--- src/rtl/up_down_counter_sweep_ctrl.sv ---
// ---------------------------------------------------------------------------
// up_down_counter_sweep_ctrl
//
// Sequencer for an external up_down_counter (ports mode, clk, rst, count).
// On an accepted sweep command (lo, hi, n_sweeps) it releases the counter
// from reset so count ramps 0 -> hi, then oscillates hi -> lo -> hi until
// n_sweeps hi->lo sweeps have completed. While idle the counter is held in
// reset (count = 0).
//
// Optional feature (macro UDC_SWEEP_CHECK_EN):
//   A shadow model predicts the counter value every cycle while busy. Any
//   difference sets the sticky mismatch flag and aborts the run. Without
//   the macro the model is absent and mismatch is tied to 0.
//
// Parameters
//   WIDTH      counter width, must match the counter's count port
//   SWEEP_W    width of n_sweeps and sweep_cnt
//
// Ports
//   clk        in   rising-edge clock, shared with the counter
//   rst        in   synchronous active-high reset
//   start      in   command strobe, sampled only in IDLE
//   lo         in   lower turn point, sampled with start
//   hi         in   upper turn point, sampled with start
//   n_sweeps   in   number of hi->lo sweeps, sampled with start
//   abort      in   terminate the current run (wins over start in IDLE)
//   count      in   counter output, fed back
//   cnt_mode   out  counter mode: 0 = up, 1 = down (registered)
//   cnt_rst    out  counter reset (registered)
//   busy       out  high while a run is active
//   done       out  1-cycle pulse when a run completes normally
//   cmd_err    out  1-cycle pulse when a start is rejected
//   sweep_cnt  out  completed sweeps in the current or last run
//   mismatch   out  sticky count-check error
// ---------------------------------------------------------------------------
module up_down_counter_sweep_ctrl #(
  parameter int unsigned WIDTH   = 4,
  parameter int unsigned SWEEP_W = 8
) (
  input  logic               clk,
  input  logic               rst,
  input  logic               start,
  input  logic [WIDTH-1:0]   lo,
  input  logic [WIDTH-1:0]   hi,
  input  logic [SWEEP_W-1:0] n_sweeps,
  input  logic               abort,
  input  logic [WIDTH-1:0]   count,
  output logic               cnt_mode,
  output logic               cnt_rst,
  output logic               busy,
  output logic               done,
  output logic               cmd_err,
  output logic [SWEEP_W-1:0] sweep_cnt,
  output logic               mismatch
);

  typedef enum logic [1:0] {
    ST_IDLE = 2'd0,
    ST_RISE = 2'd1,
    ST_FALL = 2'd2
  } state_e;

  state_e             state_q, state_d;
  logic [WIDTH-1:0]   lo_q, lo_d;
  logic [WIDTH-1:0]   hi_q, hi_d;
  logic [SWEEP_W-1:0] n_q, n_d;
  logic [SWEEP_W-1:0] sweep_q, sweep_d;
  logic               mode_q, mode_d;
  logic               crst_q, crst_d;
  logic               busy_q, busy_d;
  logic               done_q, done_d;
  logic               err_q, err_d;

  logic               cmd_ok;
  logic               at_peak_turn;
  logic               at_trough_turn;
  logic [SWEEP_W-1:0] sweep_inc;
  logic               check_fail;

`ifdef UDC_SWEEP_CHECK_EN
  logic [WIDTH-1:0]   exp_q, exp_d;
  logic               mm_q, mm_d;
`endif

  // Bounds test done one bit wider so lo+2 cannot wrap for lo near max.
  assign cmd_ok = (({1'b0, lo} + (WIDTH+1)'(2)) <= {1'b0, hi}) &&
                  (n_sweeps != '0);

  // The counter registers mode, so turns are requested one step early:
  // seeing hi-1 makes the next-but-one step go down, peaking at exactly hi;
  // seeing lo+1 while falling makes the counter trough at exactly lo.
  assign at_peak_turn   = (count == (hi_q - WIDTH'(1)));
  assign at_trough_turn = (count == (lo_q + WIDTH'(1)));
  assign sweep_inc      = sweep_q + SWEEP_W'(1);

  always_comb begin
    state_d = state_q;
    lo_d    = lo_q;
    hi_d    = hi_q;
    n_d     = n_q;
    sweep_d = sweep_q;
    mode_d  = mode_q;
    crst_d  = crst_q;
    busy_d  = busy_q;
    done_d  = 1'b0;
    err_d   = 1'b0;

`ifdef UDC_SWEEP_CHECK_EN
    mm_d       = mm_q;
    // Shadow counter: mirrors what the external counter does with the
    // mode/rst values it is sampling this edge.
    if (crst_q) begin
      exp_d = '0;
    end else if (mode_q) begin
      exp_d = exp_q - WIDTH'(1);
    end else begin
      exp_d = exp_q + WIDTH'(1);
    end
    check_fail = busy_q && (count != exp_q);
`else
    check_fail = 1'b0;
`endif

    case (state_q)
      ST_IDLE: begin
        // abort in IDLE suppresses both a run and an error pulse
        if (!abort && start) begin
          if (cmd_ok) begin
            lo_d    = lo;
            hi_d    = hi;
            n_d     = n_sweeps;
            sweep_d = '0;
            mode_d  = 1'b0;
            crst_d  = 1'b0;
            busy_d  = 1'b1;
            state_d = ST_RISE;
`ifdef UDC_SWEEP_CHECK_EN
            mm_d    = 1'b0;
`endif
          end else begin
            err_d = 1'b1;
          end
        end
      end

      ST_RISE, ST_FALL: begin
        if (abort || check_fail) begin
          state_d = ST_IDLE;
          crst_d  = 1'b1;
          mode_d  = 1'b0;
          busy_d  = 1'b0;
`ifdef UDC_SWEEP_CHECK_EN
          if (check_fail) begin
            mm_d = 1'b1;
          end
`endif
        end else if (state_q == ST_RISE) begin
          // Only the peak is watched here, so the initial ramp from 0
          // passes lo+1 without effect.
          if (at_peak_turn) begin
            mode_d  = 1'b1;
            state_d = ST_FALL;
          end
        end else begin
          if (at_trough_turn) begin
            sweep_d = sweep_inc;
            if (sweep_inc == n_q) begin
              state_d = ST_IDLE;
              crst_d  = 1'b1;
              mode_d  = 1'b0;
              busy_d  = 1'b0;
              done_d  = 1'b1;
            end else begin
              mode_d  = 1'b0;
              state_d = ST_RISE;
            end
          end
        end
      end

      default: begin
        state_d = ST_IDLE;
        crst_d  = 1'b1;
        mode_d  = 1'b0;
        busy_d  = 1'b0;
      end
    endcase
  end

  always_ff @(posedge clk) begin
    if (rst) begin
      state_q <= ST_IDLE;
      lo_q    <= '0;
      hi_q    <= '0;
      n_q     <= '0;
      sweep_q <= '0;
      mode_q  <= 1'b0;
      crst_q  <= 1'b1;
      busy_q  <= 1'b0;
      done_q  <= 1'b0;
      err_q   <= 1'b0;
`ifdef UDC_SWEEP_CHECK_EN
      exp_q   <= '0;
      mm_q    <= 1'b0;
`endif
    end else begin
      state_q <= state_d;
      lo_q    <= lo_d;
      hi_q    <= hi_d;
      n_q     <= n_d;
      sweep_q <= sweep_d;
      mode_q  <= mode_d;
      crst_q  <= crst_d;
      busy_q  <= busy_d;
      done_q  <= done_d;
      err_q   <= err_d;
`ifdef UDC_SWEEP_CHECK_EN
      exp_q   <= exp_d;
      mm_q    <= mm_d;
`endif
    end
  end

  assign cnt_mode  = mode_q;
  assign cnt_rst   = crst_q;
  assign busy      = busy_q;
  assign done      = done_q;
  assign cmd_err   = err_q;
  assign sweep_cnt = sweep_q;

`ifdef UDC_SWEEP_CHECK_EN
  assign mismatch  = mm_q;
`else
  assign mismatch  = 1'b0;
`endif

endmodule

--- config.mk ---
export PLATFORM = ihp-sg13g2
export DESIGN_NAME = up_down_counter_sweep_ctrl
export DESIGN_NICKNAME = d
export VERILOG_FILES = /design/src/rtl/up_down_counter_sweep_ctrl.sv
export SDC_FILE = /design/constraint.sdc
export NUM_CORES = 1
export LEC_CHECK = 0
export ABC_AREA = 0
export ABC_CLOCK_PERIOD_IN_PS = 3400
export BUFFER_PORTS_ARGS = -buffer_cell sg13g2_buf_2
export CAP_MARGIN = 20
export CELL_PAD_IN_SITES_DETAIL_PLACEMENT = 0
export CELL_PAD_IN_SITES_GLOBAL_PLACEMENT = 2
export CORE_MARGIN = 20
export CORE_UTILIZATION = 40
export DETAILED_ROUTE_END_ITERATION = 12
export PLACE_DENSITY = 0.86
export SYNTH_ARGS = -nofsm -noshare
export SYNTH_HDL_FRONTEND = slang
export SYNTH_SLANG_ARGS = --single-unit
export TNS_END_PERCENT = 50
--- constraint.sdc ---
create_clock -name clk -period 3.4 [get_ports clk]
set_input_delay 0.51 -clock clk [delete_from_list [all_inputs] [get_ports clk]]
set_output_delay 0.51 -clock clk [all_outputs]
set_load 0.1 [all_outputs]
* After elaboration in Yosys (flattened, before gate mapping)
Cells that the tools add are included.
Storage, ports and cells: logic and storage cells 82, input bits 24, register bits after elaboration 31
Cells by class: add/sub/neg operators 4, magnitude comparators 1, bitwise logic cells 4, multiplexer cells 35, equality and inequality tests 15, reductions and logical operators 13
Operators by type and width (number):
- 8-bit two-way mux | 5
- 1-bit two-way mux | 19
- 8-bit case mux with 2 select lines | 1
- 2-bit two-way mux | 6
- 2-bit inequality test, second input constant | 5
- 3-bit inequality test, second input constant | 3
- 8-bit by 1-bit adder with 8-bit output, second input constant | 1
- 4-bit == test | 2
- 8-bit == test | 1
- 4-bit inequality test, second input constant | 2
- 8-bit nonzero test | 1
- 1-bit case mux with 2 select lines | 3
- 6-bit AND reduction | 1
- 4-bit by 2-bit adder with 5-bit output, second input constant | 1
- 5-bit by 4-bit less-or-equal comparator with 1-bit output | 1
- 5-bit AND reduction | 1
- 5-bit OR reduction | 1
- 4-bit by 1-bit adder with 4-bit output, second input constant | 1
- 1-bit inverter | 4
- 2-bit case mux with 2 select lines | 1
- 4-bit AND reduction | 1
- 4-bit by 1-bit subtractor with 4-bit output, second input constant | 1
- 3-bit AND reduction | 1
- 3-bit OR reduction | 1
- 7 further kinds | 8

* Longest topological paths before layout
Gate-level depths: netlist (run 1).
word-level depth 7, gate-level depth with buffers 8, depth with buffers taken out 6

* Worst setup path before layout (run 1)
No wires, ideal clock.
path kind reg2reg, from reg sweep_q[0], in the netlist sweep_cnt[0], to reg done_q, in the netlist done, period minus slack after synthesis 1537 ps, library setup time 118 ps, buffers on the path 1, setup slack 1863 ps, arrival 1419 ps, cell stages (with the launch flop) 8, cells stage by stage dfrbpq_1 -> and3_1 -> buf_2 -> and2_1 -> xor2_1 -> mux2_1 -> and3_1 -> and3_1
Between the ends: cells in the longest elaborated chain, start to end 3
RTL lines:
- start: declaration | RTL line 67 | logic [SWEEP_W-1:0] sweep_q, sweep_d;
- start signal: assignment | RTL line 211 | sweep_q <= sweep_d;
- 8-bit by 1-bit adder with 8-bit output | RTL line 94 | assign sweep_inc = sweep_q + SWEEP_W'(1);
- 8-bit == test | RTL line 167 | if (sweep_inc == n_q) begin
- 1-bit two-way mux | RTL line 167
- end signal: assignment | RTL line 215 | done_q <= done_d;
- end: declaration | RTL line 71 | logic done_q, done_d;
Every way passes these cells. A chain may end at the register's enable or synchronous reset.

* Final worst setup path (run 1)
from in lo[3], to reg hi_q[2]
Between the ends: cells in the longest elaborated chain, start to end 4
RTL lines:
- start: declaration | RTL line 43 | input logic [WIDTH-1:0] lo,
- 4-bit by 2-bit adder with 5-bit output | RTL line 86 | assign cmd_ok = (({1'b0, lo} + (WIDTH+1)'(2)) <= {1'b0, hi}) &&
- 5-bit by 4-bit less-or-equal comparator with 1-bit output | RTL line 86
- 1-bit logical AND | RTL line 86
- 3-bit AND reduction (no source line)
- end signal: assignment | RTL line 209 | hi_q <= hi_d;
- end: declaration | RTL line 65 | logic [WIDTH-1:0] hi_q, hi_d;
Every way passes these cells.

==> flow_summary.yaml, run 1 <==
placed_design:
  place_area_mm2: 0.00408
  dp_hpwl_um: 5450
  port_buffers: 36
  gp_congestion: 0.499
grt:
  grt_pass1_wl_um: 10300
  antenna_found_initial: 0
  grt_max_degree: 9
  grt_usage: 0.0534
  grt_overflow: 0
  grt_pass1_vias: 1711
clocking:
  clockBufferDepth: 2
  cts.sinks: 30
  tritoncts: "done"
  cts_buffers: 9
  cts_root_buf: "buf_4"
  cts_resized: 0
  clkTransAtPathRegs_ps: 40
  insertion_delay_ps: 220
  cts_hold_buf: 0
  postCtsSetupRepairBufs: 0
  htree_levels: 3
synthesis:
  yosysTopAreaCell: "dfrbpq_1"
  yosysSeqAreaShare: 0.410
  synth_cells: 230
  synth_common_cells: "dfrbpq_1, and2_1, mux2_1, a21oi_1, o21ai_1"
  synthDistinctLibCells: 31
  yosysTopAreaCellShare: 0.410
  yosysMostFrequentCell: "dfrbpq_1"
  synthTopCellsByArea: "dfrbpq_1, mux2_1, and2_1, a21oi_1, o21ai_1"
  yosys_warnings: 1
  synth_top_flop_cell: "dfrbpq_1"
  syn_area_per_cell_um2: 15.6
  synth_area_mm2: 0.00359
  yosys_register_bits: 30
sta:
  max_freq_ghz: 0.561
  period_needed_ps: 1780
  rsz0062_at_grt: "no"
  fin_setup_tns_ps: 0
  relSlewSlack: 0.894
  maxSlewViolCount: 0
  setup_viol: 0
  finalCritPeriodShare: 0.524
  worst_slew_pin_slew_ps: 265
  holdWs_ps: 311
  clock_skew_ps: 5.41
  drv_fanout: 0
  final_hold_viol_count: 0
final_layout:
  drive_gt1_frac: 0.157
  antennaDiodeCount: 0
  fin_nets: 330
  stdcell_area_mm2: 0.00422
  area_growth_pct: 17.7
  fillers: 522
  utilization: 0.492
floorplan:
  row_count: 24
  pin_count: 38
  tap_cells: 0
  core-area_mm2: 0.00858
  die_w_um: 135
  start_util: 0.418
  fp.dieH_um: 135
  dieArea_mm2: 0.0181
routing:
  drc_errors: 0
  wl_metal3_um: 3060
  drtAntennaViolNets: 0
  avgViaCountPerCell: 5.54
  drt_iter0_markers: 62
  wl_um: 6790
  vias: 1694
  routedWlPerCell_um: 22.2
  first_pass_iters: 4
  drt-metal2-wl_um: 3650
  metal4_wirelength_um: 79
setup_path:
  path_class: "input pin to flip-flop"
  slowest_stage: "buf_1"
  end_kind: "flip-flop"
  crit_fanout: 7
  crit_arrival_ps: 1890
  crit_chain: "buf_2 -> nand2b_1 -> a221oi_1 -> a21o_2 -> and2_1 -> buf_1 -> buf_1 -> mux2_1 -> and2_1"
  setup.worst_path.start_class: "input pin"
  worst_ep_required_time_ps: 3510
  cpPeakStageDelay_ps: 220
power_and_ir_drop:
  p_leak_nw: 286
  fin_total_pwr_mw: 0.763
  powerDensity_mw_per_mm2: 181
  ir_worst_vdd_mv: 1.89
worst_hold_path:
  hold_class: "flip-flop to flip-flop"
outcome:
  run_status: "complete, no violations"
job:
  maxCapViolCount: 0
==> metrics by stage <==
stage | std cells | worst slack (ps)
after floorplan | 259 | 1860
after global placement | 295 | 1410
after detailed placement | 295 | 1390
after CTS | 306 | 1620
after global routing | 306 | 1490
final | 306 | 1620
==> critical path, delay by kind of cell <==
| family | cells | cell delay (ps) |
|---|---|---|
| buffers and inverters | 3 | 500 |
| AO/OA/AOI/OAI | 2 | 320 |
| multiplexers | 1 | 200 |
| AND/OR/NAND/NOR | 3 | 350 |
==> worst paths after layout <==
kind                            startpoint      end  slack, ps  depth (start not counted)
worst max-delay path                 lo[3]  hi_q[2]       1620                          9
worst min-delay path                n_q[4]   n_q[4]        310                          2
worst max register to register  state_q[1]  hi_q[2]       1860                          7
worst min register to register      n_q[4]   n_q[4]        310                          2
==> layout by cell type (no fill, tap or decap), drive strengths merged, types with 3 or more instances in the layout <==
| master | count |
|---|---|
| nor4 | 7 |
| mux2 | 20 |
| a221oi | 5 |
| nand3 | 10 |
| nor2b | 11 |
| a22oi | 4 |
| xnor2 | 10 |
| nor3 | 5 |
| nand2b | 10 |
| nand2 | 12 |
| a21o | 3 |
| and3 | 6 |
| tiehi | 30 |
| inv | 12 |
| nor2 | 12 |
| xor2 | 4 |
| dfrbpq | 30 |
| and2 | 20 |
| a21oi | 17 |
| buf | 53 |
| o21ai | 17 |
==> power by group <==
| group | switching (mW) | internal, mW |
|---|---|---|
| Clock | 0.0840 | 0.0983 |
| Sequential | 0.00591 | 0.489 |
| Combinational | 0.0472 | 0.0379 |
==> cell families (layout without fill, tap and decap cells) <==
kind of cell,after synthesis,after routing,share of synthesized area
compound gates,46,46,0.129
xor+xnor,14,14,0.0566
buf+inv,18,65,0.0435
flops,30,30,0.410
mux,20,20,0.102
other cells,2,31,0.00404
simple gates,100,100,0.255
==> cell type report <==
| cell class | count | area [um2] | area share |
|---|---|---|---|
| clock buffers | 9 | 131 | 0.0309 |
| repair buffers | 44 | 385 | 0.0911 |
| tie cells | 31 | 225 | 0.0533 |
| clock inverters | 2 | 10.9 | 0.00258 |
| inverters | 10 | 54.4 | 0.0129 |
| multi-input cells | 180 | 1950 | 0.461 |
| flip-flops and latches | 30 | 1470 | 0.348 |
==> sequential cells by signal (all words and copies together), names as in the netlist <==
register / count
busy: 1
cmd_err: 1
cnt_rst: 1
done: 1
hi_q: 4
lo_q: 4
n_q: 8
state_q: 2
sweep_cnt: 8
==> metal layers <==
layer	track usage	vias up	share of wire
Metal5	0	-	0
Metal4	0	0	0.012
Metal3	0.0871	18	0.45
Metal2	0.132	731	0.54
Metal1	-	945	-
No activity file was read; power rests on OpenSTA's default activity.
==> run 2: changes to the inputs <==
- ABC_AREA: 0 -> 1
- ABC_CLOCK_PERIOD_IN_PS: 3400 -> 1500
- CORE_UTILIZATION: 40 -> 31
- PLACE_DENSITY: 0.86 -> 0.75
- clock period: 3.4 -> 1.5 ns (I/O delays scaled with it)
==> run 2 against run 1 <==
First-iteration DRC count rose by 18%. Cell count rose by 5.6%. Combinational power rose to 2.5 times the previous value. Global-route usage fell by 0.57 points. Sequential power rose by 130%. Synthesized cell count rose by 3.0%. Non-clock buffer count rose by 5. Sequential cell count did not move. Largest power group unchanged.
==> flow_summary.yaml, run 2 <==
outcome:
  run_status: "complete, no violations"
synthesis:
  yosys_warnings: 1
  yosysSeqAreaShare: 0.447
  muxShareOfSynthArea: 0
  synth-compound-area-share: 0.144
  synthTopCellsByArea: "dfrbpq_1, a21oi_1, nand2_1, nand3_1, o21ai_1"
  yosys_register_bits: 30
  syn_area_per_cell_um2: 13.9
  synthDistinctLibCells: 24
  yosys.area_share.simple: 0.263
  synth_cells: 237
  yosysMostFrequentCell: "nand2_1"
  synth_common_cells: "nand2_1, a21oi_1, dfrbpq_1, inv_1, nand3_1"
  synthXorXnorAreaFrac: 0.0663
  synth_top_flop_cell: "dfrbpq_1"
  synth_area_mm2: 0.00329
  yosysTopAreaCell: "dfrbpq_1"
  yosysTopAreaCellShare: 0.447
  synth_comb_area_leader: "simple AND/OR/NAND/NOR gates"
routing:
  drt_iter0_markers: 73
  avgViaCountPerCell: 5.07
  first_pass_iters: 4
  wl_um: 6500
  routedWlPerCell_um: 20.1
  drtAntennaViolNets: 0
  vias: 1637
  drc_errors: 0
power_and_ir_drop:
  switching_power_mw: 0.369
  p_sw_frac: 0.201
  combPwrFrac: 0.117
  internal_power_mw: 1.47
  sequentialPowerShare: 0.623
  p_leak_nw: 389
  powerDensity_mw_per_mm2: 452
  ir_worst_vdd_mv: 2.44
  fin_total_pwr_mw: 1.84
  p_clk_frac: 0.260
floorplan:
  pin_count: 38
  dieArea_mm2: 0.0204
  core-area_mm2: 0.0101
  row_count: 26
  tap_cells: 0
  fp.dieH_um: 143
  start_util: 0.325
  die_w_um: 143
setup_path:
  crit_start: "sweep_cnt[0]"
  crit_chain: "nand3_1 -> nor2_2 -> nand4_1 -> xnor2_1 -> xnor2_1 -> nand2_2 -> nand2_2 -> nand2_2 -> nand2_1 -> nand3_1"
  slowest_stage: "dfrbpq_2"
  crit_path_frequent_cell: "nand2_2"
  cpPeakStageDelay_ps: 220
  crit_arrival_ps: 1480
  path_class: "flip-flop to flip-flop"
  setup.worst_path.start_class: "flip-flop"
  regToRegStartpoint: "sweep_cnt[0]"
  worst_ep_required_time_ps: 1610
  end_kind: "flip-flop"
  crit_fanout: 6
placed_design:
  gp_congestion: 0.496
  place_ws_ps: 107
  dp_hpwl_um: 5200
  dp.cells: 305
  port_buffers: 36
grt:
  antenna_found_initial: 0
  grt_max_degree: 9
  grt_pass1_vias: 1732
  grt_usage: 0.0478
  grt_overflow: 0
  grt_pass1_wl_um: 10300
final_layout:
  layout_commonest_cell: "buf_2"
  utilization: 0.403
  fin_nets: 342
  mostFrequentLayoutCells: "buf_2, nand2_1, inv_1"
  stdcell_count: 323
  antennaDiodeCount: 0
  drive_gt1_frac: 0.195
  area_growth_pct: 23.9
sta:
  worst_slew_pin_slew_ps: 217
  maxSlewViolCount: 0
  relSlewSlack: 0.913
  final_hold_viol_count: 0
  max_freq_ghz: 0.728
  drv_fanout: 0
  finalCritPeriodShare: 0.916
  fin_setup_tns_ps: 0
  setup_viol: 0
  clock_skew_ps: 6.47
  layout_setup_ws_ps: 126
  period_needed_ps: 1370
clocking:
  tritoncts: "done"
  htree_levels: 3
  cts_root_buf: "buf_4"
  insertion_delay_ps: 230
  cts.sinks: 30
  clkTransAtPathRegs_ps: 40
  cts_hold_buf: 0
  clockBufferDepth: 2
  cts_buffers: 9
worst_hold_path:
  hold_start: "n_sweeps[0]"
  hold_class: "input pin to flip-flop"
job:
  maxCapViolCount: 0
[run 2: cell count changes in the layout (fill, tap and decap cells not counted), moves of 13 or more]
cell     previous run  this run
nand3_1            10        24
nand2_1            12        34
a21oi_1            17        30
mux2_1             18         0
inv_1              12        31
and2_1             20         0
[run 2: what timing repair did]
item,4_1_cts,5_1_grt
setup buffers,0,2
resized for setup,0,2
endpoints found under the setup margin,0,2
[run 2: logic make-up (layout without fill, tap and decap cells)]
| group | Yosys count | in the layout |
|---|---|---|
| AOI/OAI and AO/OA | 52 | 52 |
| other | 2 | 31 |
| DFF | 30 | 30 |
| buffers and inverters | 38 | 95 |
| xor gates and xnor gates | 15 | 15 |
| and+or+nand+nor | 100 | 100 |
[run 2: final cells by class]
| type | count | area [um2] |
|---|---|---|
| flip-flops and latches | 30 | 1480 |
| repair buffers | 49 | 474 |
| fillers | 670 | 6020 |
| tie cells | 31 | 225 |
| multi-input cells | 167 | 1550 |
| inverters | 30 | 165 |
| clock inverters | 2 | 10.9 |
| clock buffers | 14 | 167 |
[run 2: path summary, 6_finish.rpt]
check                                to  slack (ps)  cells past startpoint
worst max-delay path            cnt_rst         130                     10
worst min-delay path             n_q[0]         160                      3
worst max register to register  cnt_rst         130                     10
worst min register to register   n_q[2]         310                      2
[run 2: per-layer routing]
| metal | share of wire | global-route usage | wire length [um] | vias up |
|---|---|---|---|---|
| Metal5 | 0 | 0 | 0 | - |
| Metal4 | 0.0055 | 0 | 36 | 0 |
| Metal3 | 0.43 | 0.0768 | 2800 | 12 |
| Metal2 | 0.56 | 0.119 | 3670 | 692 |
| Metal1 | - | - | - | 933 |
[run 2: metrics by stage]
| step | hold slack [ps] | area (um2) |
|---|---|---|
| after floorplan | 279 | 3500 |
| after global placement | 296 | 3860 |
| after detailed placement | 299 | 3860 |
| after CTS | 149 | 4040 |
| after global routing | 146 | 4070 |
| final | 160 | 4070 |
[run 2: power by group through the flow]
stage	logic [mW]	registers, mW	clock network [mW]
2_1_floorplan	0.120	1.19	0
4_1_cts	0.217	1.15	0.500
3_3_place_gp	0.216	1.16	0
6_report	0.215	1.15	0.479
3_5_place_dp	0.216	1.16	0
5_1_grt	0.240	1.15	0.539
[run 2: critical path, delay by kind of cell (launching register included)]
| family | cells | cell delay, ps |
|---|---|---|
| AND/OR/NAND/NOR | 8 | 750 |
| XOR/XNOR | 2 | 290 |
| flip-flops | 1 | 220 |
==> run 3: changes to the inputs <==
- PLACE_DENSITY: 0.75 -> unset
- PLACE_DENSITY_LB_ADDON: unset -> 0.1
==> run 3 against run 2 <==
Design area is 2.5% higher. Count of clock-buffer cells in the layout did not move. Largest power group unchanged. Die area did not move.
==> flow_summary.yaml, run 3 (synthesis gave the netlist of run 2 again) <==
clocking:
  cts_root_buf: "buf_4"
  insertion_delay_ps: 220
  htree_levels: 3
  cts.sinks: 30
  clockBufferDepth: 2
  tritoncts: "done"
  clkTransAtPathRegs_ps: 40
  cts_buffers: 9
floorplan:
  start_util: 0.325
  tap_cells: 0
  dieArea_mm2: 0.0204
  fp.dieH_um: 143
  die_w_um: 143
  row_count: 26
  pin_count: 38
  core-area_mm2: 0.0101
routing:
  routedWlPerCell_um: 19.8
  drc_errors: 0
  drt_iter0_markers: 88
  vias: 1644
  drtAntennaViolNets: 0
  avgViaCountPerCell: 4.92
  wl_um: 6610
  first_pass_iters: 4
sta:
  clock_skew_ps: 5.65
  worst_slew_pin_slew_ps: 243
  drv_fanout: 0
  final_hold_viol_count: 0
  setup_viol: 0
  max_freq_ghz: 0.717
  finalCritPeriodShare: 0.930
  layout_setup_ws_ps: 105
  relSlewSlack: 0.903
  maxSlewViolCount: 0
  period_needed_ps: 1390
power_and_ir_drop:
  fin_total_pwr_mw: 1.84
  powerDensity_mw_per_mm2: 442
  ir_worst_vdd_mv: 2.94
  p_leak_nw: 378
final_layout:
  antennaDiodeCount: 0
  drive_gt1_frac: 0.195
  area_growth_pct: 26.9
  mostFrequentLayoutCells: "buf_2, nand2_1, inv_1"
  layout_commonest_cell: "buf_2"
  utilization: 0.413
  stdcell_area_mm2: 0.00417
  fin_nets: 353
  multi_input_area_mm2: 0.00156
  seq_area_mm2: 0.00148
  fillers: 693
grt:
  antenna_found_initial: 0
  grt_max_degree: 9
  grt_pass1_vias: 1670
  grt_pass1_wl_um: 10100
  grt_usage: 0.0460
  grt_overflow: 0
placed_design:
  gp_congestion: 0.499
  place_area_mm2: 0.00392
  port_buffers: 36
  place_ws_ps: 53.5
  dp_hpwl_um: 5240
setup_path:
  path_class: "flip-flop to flip-flop"
  crit_fanout: 5
  setup.worst_path.start_class: "flip-flop"
  crit_arrival_ps: 1490
  worst_ep_required_time_ps: 1600
  reg2reg_slack_ps: 110
  end_kind: "flip-flop"
worst_hold_path:
  hold_class: "input pin to flip-flop"
job:
  maxCapViolCount: 0
outcome:
  run_status: "complete, no violations"
-- run 3: cell types whose count changed in the layout (fill, tap and decap cells not counted), sizes merged --
cell,previous run,this run
buf,63,74
-- run 3: stage by stage --
stage          std cells  hold WS, ps  TNS, ps
4_1_cts              324          161        0
6_report             334          171        0
3_5_place_dp         308          301        0
5_1_grt              334          148    -56.2
2_1_floorplan        266          279    -46.6
3_3_place_gp         308          298        0
-- run 3: final timing paths --
path	from	end	depth (start not counted)
max	sweep_cnt[2]	busy	12
min	n_sweeps[7]	n_q[7]	3
max reg2reg	sweep_cnt[2]	busy	12
min reg2reg	n_q[2]	n_q[2]	2
-- run 3: per-layer routing --
metal | part of all wire | up-vias | routed length [um] | global-route usage
Metal5 | 0 | - | 0 | 0
Metal3 | 0.41 | 19 | 2710 | 0.0720
Metal4 | 0.012 | 0 | 80 | 0
Metal1 | - | 950 | - | -
Metal2 | 0.58 | 675 | 3820 | 0.117
-- run 3: cell type report --
type	instances	share of cell area
flip-flops and latches	30	0.354
multi-input cells	167	0.374
inverters	30	0.0396
clock inverters	2	0.00261
tie cells	31	0.0539
repair buffers	60	0.137
clock buffers	14	0.0400
-- run 3: critical path: stages (launching register included) --
cell	delay (ps)
dfrbpq_2	200
nand3_1	150
nor2_2	120
nand4_1	180
buf_1	130
nand2_2	50
xnor2_1	80
nor2_2	60
nand2_2	80
nand2_2	50
nand2_2	50
nand2b_2	30
nor2b_1	90
-- run 3: timing repair --
item,in CTS,in global routing
setup buffers,0,10
gates resized for setup,0,1
setup endpoints to repair,0,3
hold buffers,0,0
-- run 3: power breakdown --
| part | total (mW) | internal [mW] | switching, mW |
|---|---|---|---|
| logic | 0.225 | 0.0873 | 0.137 |
| registers | 1.14 | 1.13 | 0.0157 |
| clock network | 0.475 | 0.261 | 0.214 |
| total | 1.84 | 1.48 | 0.367 |
